### config.mk
export PLATFORM = asap7
export DESIGN_NAME = secded_stream_decoder_flat
export DESIGN_NICKNAME = d
export VERILOG_FILES = /design/src/rtl/secded_stream_decoder_if.sv /design/src/rtl/secded_stream_decoder.sv /design/src/flat_wrapper.sv
export SDC_FILE = /design/constraint.sdc
export NUM_CORES = 1
export LEC_CHECK = 0
export BUFFER_PORTS_ARGS = -buffer_cell BUFx2_ASAP7_75t_R
export CAP_MARGIN = 20
export CORE_MARGIN = 2
export CORE_UTILIZATION = 57
export CORNER = TC
export CTS_BUF_LIST = BUFx4_ASAP7_75t_R BUFx8_ASAP7_75t_R
export DETAILED_ROUTE_END_ITERATION = 6
export PLACE_DENSITY_LB_ADDON = 0.08
export SYNTH_ARGS = -nofsm -noshare
export SYNTH_HDL_FRONTEND = slang
export SYNTH_SLANG_ARGS = --single-unit
### constraint.sdc
# times in ps, capacitances in fF
create_clock -name clk -period 390 [get_ports clk]
set_input_delay 58.5 -clock clk [delete_from_list [all_inputs] [get_ports clk]]
set_output_delay 58.5 -clock clk [all_outputs]
set_load 0.5 [all_outputs]
### src/rtl/secded_stream_decoder_if.sv
// Stream bundle for the SECDED(13,8) decoder: codeword input handshake and
// classified/corrected result output handshake.
interface secded_stream_decoder_if;
  logic        in_valid;
  logic        in_ready;
  logic [12:0] in_codeword;
  logic [3:0]  in_tag;
  logic        out_valid;
  logic        out_ready;
  logic [7:0]  out_data;
  logic [12:0] out_codeword;
  logic [3:0]  out_tag;
  logic [3:0]  out_syndrome;
  logic        out_overall_parity;
  logic        no_error;
  logic        one_bit_error;
  logic        parity_error;
  logic        two_bit_error;

  modport master (
    output in_valid, in_codeword, in_tag, out_ready,
    input  in_ready, out_valid, out_data, out_codeword, out_tag, out_syndrome,
           out_overall_parity, no_error, one_bit_error, parity_error, two_bit_error
  );

  modport slave (
    input  in_valid, in_codeword, in_tag, out_ready,
    output in_ready, out_valid, out_data, out_codeword, out_tag, out_syndrome,
           out_overall_parity, no_error, one_bit_error, parity_error, two_bit_error
  );
endinterface

### src/rtl/secded_stream_decoder.sv
// Two-stage SECDED(13,8) stream decoder: S1 latches the codeword, syndrome is
// decoded behind it, S2 latches the corrected result. Global stall on backpressure.
module secded_stream_decoder (
  input  logic                   clk,
  input  logic                   rst,
  secded_stream_decoder_if.slave s,
  input  logic                   cnt_clear,
  output logic [7:0]             corr_count,
  output logic [7:0]             uncorr_count
);
  localparam int STAGES = 2;

  logic [STAGES:1] vld_pipe_q;
  logic [12:0]     s1_cw_q;
  logic [3:0]      s1_tag_q;
  logic            adv;

  assign adv        = !vld_pipe_q[STAGES] || s.out_ready;
  assign s.in_ready = adv;
  assign s.out_valid = vld_pipe_q[STAGES];

  always_ff @(posedge clk) begin
    if (rst) begin
      vld_pipe_q <= '0;
      s1_cw_q    <= '0;
      s1_tag_q   <= '0;
    end else if (adv) begin
      vld_pipe_q <= {vld_pipe_q[1], s.in_valid};
      s1_cw_q    <= s.in_codeword;
      s1_tag_q   <= s.in_tag;
    end
  end

  // Syndrome bit i covers positions whose 1-based index has bit i set.
  logic [3:0]  syn;
  logic        par;
  logic        c_no, c_one, c_par, c_two;
  logic [12:0] flip_mask, cw_fix;
  logic [7:0]  data_fix;

  always_comb begin
    syn = '0;
    for (int j = 0; j < 12; j++) begin
      for (int i = 0; i < 4; i++) begin
        if ((((j + 1) >> i) & 1) != 0) syn[i] = syn[i] ^ s1_cw_q[j];
      end
    end
    par   = ^s1_cw_q;
    c_no  = (syn == 4'd0) && !par;
    c_par = (syn == 4'd0) && par;
    c_one = (syn != 4'd0) && par && (syn <= 4'd12);
    c_two = (syn != 4'd0) && !c_one;
    flip_mask = '0;
    if (c_one)      flip_mask = 13'd1 << (syn - 4'd1);
    else if (c_par) flip_mask = 13'h1000;
    cw_fix   = s1_cw_q ^ flip_mask;
    data_fix = {cw_fix[11:8], cw_fix[6:4], cw_fix[2]};
  end

  logic [7:0]  data_q;
  logic [12:0] cw_q;
  logic [3:0]  tag_q, syn_q;
  logic        par_q;
  logic [3:0]  cls_q;

  always_ff @(posedge clk) begin
    if (rst) begin
      data_q <= '0;
      cw_q   <= '0;
      tag_q  <= '0;
      syn_q  <= '0;
      par_q  <= 1'b0;
      cls_q  <= '0;
    end else if (adv) begin
      data_q <= data_fix;
      cw_q   <= cw_fix;
      tag_q  <= s1_tag_q;
      syn_q  <= syn;
      par_q  <= par;
      cls_q  <= vld_pipe_q[1] ? {c_no, c_one, c_par, c_two} : 4'b0000;
    end
  end

  assign s.out_data           = data_q;
  assign s.out_codeword       = cw_q;
  assign s.out_tag            = tag_q;
  assign s.out_syndrome       = syn_q;
  assign s.out_overall_parity = par_q;
  assign s.no_error           = cls_q[3];
  assign s.one_bit_error      = cls_q[2];
  assign s.parity_error       = cls_q[1];
  assign s.two_bit_error      = cls_q[0];

  logic       hs;
  logic [7:0] corr_d, corr_q, uncorr_d, uncorr_q;

  assign hs = vld_pipe_q[STAGES] && s.out_ready;

  always_comb begin
    corr_d   = corr_q;
    uncorr_d = uncorr_q;
    if (cnt_clear) begin
      corr_d   = '0;
      uncorr_d = '0;
    end else if (hs) begin
      if ((cls_q[2] || cls_q[1]) && corr_q != 8'hFF) corr_d = corr_q + 8'd1;
      if (cls_q[0] && uncorr_q != 8'hFF)            uncorr_d = uncorr_q + 8'd1;
    end
  end

  always_ff @(posedge clk) begin
    if (rst) begin
      corr_q   <= '0;
      uncorr_q <= '0;
    end else begin
      corr_q   <= corr_d;
      uncorr_q <= uncorr_d;
    end
  end

  assign corr_count   = corr_q;
  assign uncorr_count = uncorr_q;
endmodule
### src/flat_wrapper.sv
// flat-port wrapper written by rule: the top's interface ports become plain ports
module secded_stream_decoder_flat 
  (clk, rst, cnt_clear, corr_count, uncorr_count, s_in_valid, s_in_codeword, s_in_tag, s_out_ready, s_in_ready, s_out_valid, s_out_data, s_out_codeword, s_out_tag, s_out_syndrome, s_out_overall_parity, s_no_error, s_one_bit_error, s_parity_error, s_two_bit_error);
  secded_stream_decoder_if s_i ();
  input  logic clk;
  input  logic rst;
  input  logic cnt_clear;
  output logic [7:0] corr_count;
  output logic [7:0] uncorr_count;
  input wire logic [$bits(s_i.in_valid)-1:0] s_in_valid;
  input wire logic [$bits(s_i.in_codeword)-1:0] s_in_codeword;
  input wire logic [$bits(s_i.in_tag)-1:0] s_in_tag;
  input wire logic [$bits(s_i.out_ready)-1:0] s_out_ready;
  output wire logic [$bits(s_i.in_ready)-1:0] s_in_ready;
  output wire logic [$bits(s_i.out_valid)-1:0] s_out_valid;
  output wire logic [$bits(s_i.out_data)-1:0] s_out_data;
  output wire logic [$bits(s_i.out_codeword)-1:0] s_out_codeword;
  output wire logic [$bits(s_i.out_tag)-1:0] s_out_tag;
  output wire logic [$bits(s_i.out_syndrome)-1:0] s_out_syndrome;
  output wire logic [$bits(s_i.out_overall_parity)-1:0] s_out_overall_parity;
  output wire logic [$bits(s_i.no_error)-1:0] s_no_error;
  output wire logic [$bits(s_i.one_bit_error)-1:0] s_one_bit_error;
  output wire logic [$bits(s_i.parity_error)-1:0] s_parity_error;
  output wire logic [$bits(s_i.two_bit_error)-1:0] s_two_bit_error;
  assign s_i.in_valid = s_in_valid;
  assign s_i.in_codeword = s_in_codeword;
  assign s_i.in_tag = s_in_tag;
  assign s_i.out_ready = s_out_ready;
  assign s_in_ready = s_i.in_ready;
  assign s_out_valid = s_i.out_valid;
  assign s_out_data = s_i.out_data;
  assign s_out_codeword = s_i.out_codeword;
  assign s_out_tag = s_i.out_tag;
  assign s_out_syndrome = s_i.out_syndrome;
  assign s_out_overall_parity = s_i.out_overall_parity;
  assign s_no_error = s_i.no_error;
  assign s_one_bit_error = s_i.one_bit_error;
  assign s_parity_error = s_i.parity_error;
  assign s_two_bit_error = s_i.two_bit_error;
  secded_stream_decoder u_core (.clk(clk), .rst(rst), .s(s_i), .cnt_clear(cnt_clear), .corr_count(corr_count), .uncorr_count(uncorr_count));
endmodule
==> key figures <==
Run status
  • Status: completed

Pwr
  • Pint: 346.8 µW
  • Part of the power in registers: 43.6%
  • Clk pwr share: 24.8%
  • Power density over cell area: 9368 nW/µm²
  • Combinational share of power: 31.5%
  • Leakage: 0.04796 µW
  • Max IR drop VDD: 2788 µV
  • Net Sw Power: 153.6 µW
  • Sw frac: 30.70%
  • Overall Power: 500.4 µW

Synthesis
  • Synthesis-stage register bit count: 61
  • Main synth FF type: DFFHQNx1
  • Synth top area cells: DFFHQNx1 (38%), OA211x2 (7.8%), NAND2x1 (7.4%), XNOR2x2 (6.2%), XNOR2x1 (4.5%)
  • Mean Syn Cell Area: 0.1314 µm²
  • Cells after Synth: 352
  • Yosys warns: 1
  • Syn Nets: 374
  • Register area share after synthesis: 38.45%
  • Fraction of registers with async set/reset: 0%
  • Yosys top cell area share: 38.45%
  • Mapped Area: 46.26 µm²
  • Cell variety after synth: 28
  • Top cells by count, synth: DFFHQNx1 (61), INVx1 (47), NAND2x1 (39)
  • Yosys top cell by area: DFFHQNx1
  • Top-count cell post-synth: DFFHQNx1

Global routing
  • Largest net degree at the start of global routing: 32
  • First-pass GRT wire length: 1356 µm
  • Number of global-route vias before repair: 2827
  • All-Layer GR Usage: 6.235%
  • Gr ovfl total: 0

Min path
  • Worst Hold Class: in2reg

Routing
  • Total iterations of the first detailed-routing run: 4
  • Routed Antenna Nets: 0
  • M4 routed WL: 72 µm
  • Residual DRC: 0
  • Starting DRT DRC Count: 63
  • M3 wire length: 420 µm
  • Via density: 6.238
  • Mean routed wirelength per cell: 1.747 µm
  • Routed WL: 851 µm
  • Vias: 3038
  • WL M2: 311 µm

Timing
  • Worst slew pin tran: 110.0 ps
  • Max_slew headroom: 65.64%
  • Skew final: 3.816 ps
  • PnR worst setup slack: 32.88 ps
  • Post-layout min period: 357.1 ps
  • Hold Violations, Final: 0
  • Number of setup violations in the final report: 0
  • FMAX: 2800 MHz
  • RSZ-0062 raised after global routing: false
  • Final Cycle Share: 91.57%
  • Fin Setup TNS: 0 ps
  • Final slew viol count: 0

Clocking
  • H-tree levels: 3
  • Reg clk slew, reported paths: 20 ps
  • TritonCTS clock tree: done
  • Clock Sinks: 61
  • Num CTS Buffers: 9
  • PostCTS Resize Cnt: 0
  • Post-CTS Setup Inserts: 0
  • Clk buf depth: 2
  • Skew-Pair Late Insertion Delay: 61 ps
  • CTS Hold Bufs: 0
  • Root buf cell: BUFx4

Final layout
  • Finished Layout Cells: 487
  • Area taken by multi-input logic gates: 24.19 µm²
  • Share of layout cells above drive strength 1: 46.10%
  • Final core occ: 69.39%
  • Ant diodes: 0
  • Nets: 440
  • FF/Latch Area: 17.79 µm²
  • Filler instances: 434
  • P&R area growth vs syn: 15.48%

Floorplan
  • I/O Pins: 74
  • Core Area: 76.98 µm²
  • Initial Utilization: 60.09%
  • Die area: 169.2 µm²
  • Die Span Y: 13.01 µm
  • # rows: 32
  • Chip width: 13.01 µm

Critical path
  • Kind of critical path: reg2reg
  • Crit path DAT: 412 ps
  • Setup crit start kind: register
  • Crit path max fanout: 14
  • Worst endpoint required time: 445 ps
  • Kind of end point of the critical path: register

Placed design
  • Port buffer count: 73
  • DP Cell Count: 471
  • Pre-CTS WS: 39.59 ps
  • GPL Wtd Cong: 0.5227
  • DPL Wire Length: 675.1 µm

Run
  • Max Cap Viol: 0
flip-flops by register name, indices dropped and copies added, names as in the netlist:
signal                       count
u_core.s.out_tag                 4
u_core.uncorr_count              8
u_core.cls_q                     4
u_core.s.out_codeword           13
u_core.s1_tag_q                  4
u_core.corr_count                8
u_core.s1_cw_q                  13
u_core.s.out_syndrome            4
u_core.vld_pipe_q                2
u_core.s.out_overall_parity      1
area by class of cell:
| cell class | instances | area share (%) |
|---|---|---|
| repair buffers | 81 | 11.27 |
| clock inverters | 5 | 0.5731 |
| flip-flops and latches | 61 | 33.30 |
| well taps | 64 | 3.493 |
| multi-input cells | 218 | 45.28 |
| inverters | 47 | 3.848 |
| clock buffers | 11 | 2.238 |
stage by stage:
stage	cell area [µm²]	hold slack, ps
finish	53.42	9.068
global route	53.42	6.568
CTS	53.42	7.828
detailed placement	51.92	64.00
global placement	51.92	62.98
floorplan	46.26	54.97
cell usage in the layout (no fill, tap or decap), drive strengths merged:
cell type  count
AND2           9
AND3          10
AND4           4
AO21           2
AO32           1
AOI21          2
AOI211         1
BUF           92
DFFHQN        61
INV           52
NAND2         39
NOR2          19
NOR3           2
OA21          13
OA211         31
OAI21          3
OR2            6
OR3           23
OR4           13
XNOR2         30
XOR2          10
power groups by stage:
| stage | Sequential, µW | Clock, µW | Combinational [µW] |
|---|---|---|---|
| floorplan | 225 | 0 | 138 |
| global placement | 226 | 0 | 157 |
| detailed placement | 226 | 0 | 159 |
| CTS | 219 | 125 | 159 |
| global route | 219 | 132 | 166 |
| finish | 218 | 124 | 158 |
worst paths after layout:
check / from / slack, ps / end / depth (start not counted)
setup / recovery: u_core.s1_cw_q[0]$_SDFFE_PP0P_ / 33 / u_core.s.out_codeword[11]$_SDFFE_PP0P_ / 8
hold / removal: cnt_clear / 9 / u_core.corr_count[7]$_SDFFE_PP0P_ / 2
setup reg to reg: u_core.s1_cw_q[0]$_SDFFE_PP0P_ / 33 / u_core.s.out_codeword[11]$_SDFFE_PP0P_ / 8
hold reg to reg: u_core.corr_count[7]$_SDFFE_PP0P_ / 65 / u_core.corr_count[7]$_SDFFE_PP0P_ / 1
per-layer routing:
layer,vias to the layer above,global-route usage [%],part of all wire [%]
M7,-,0,0
M6,0,0,0
M5,0,2.413,5.4
M4,53,2.761,8.5
M3,145,12.80,49
M2,1586,12.39,37
M1,1254,-,-
logic make-up (layout without fill, tap and decap cells):
family	count (synthesis)	in the layout	synth area share, %
AND/OR/NAND/NOR	125	125	25.06
AO/OA/AOI/OAI	53	53	12.95
buffers and inverters	73	144	9.266
flip-flops	61	61	38.45
XOR/XNOR	40	40	14.28
critical path: stages (launching register included):
cell and delay [ps]:
DFFHQNx1 68, XNOR2x1 36, XNOR2x1 29, XNOR2x1 27, XNOR2x1 52, XNOR2x2 45
AND3x1 27, XNOR2x2 35, OA211x2 30
No activity file was read; power rests on OpenSTA's default activity.
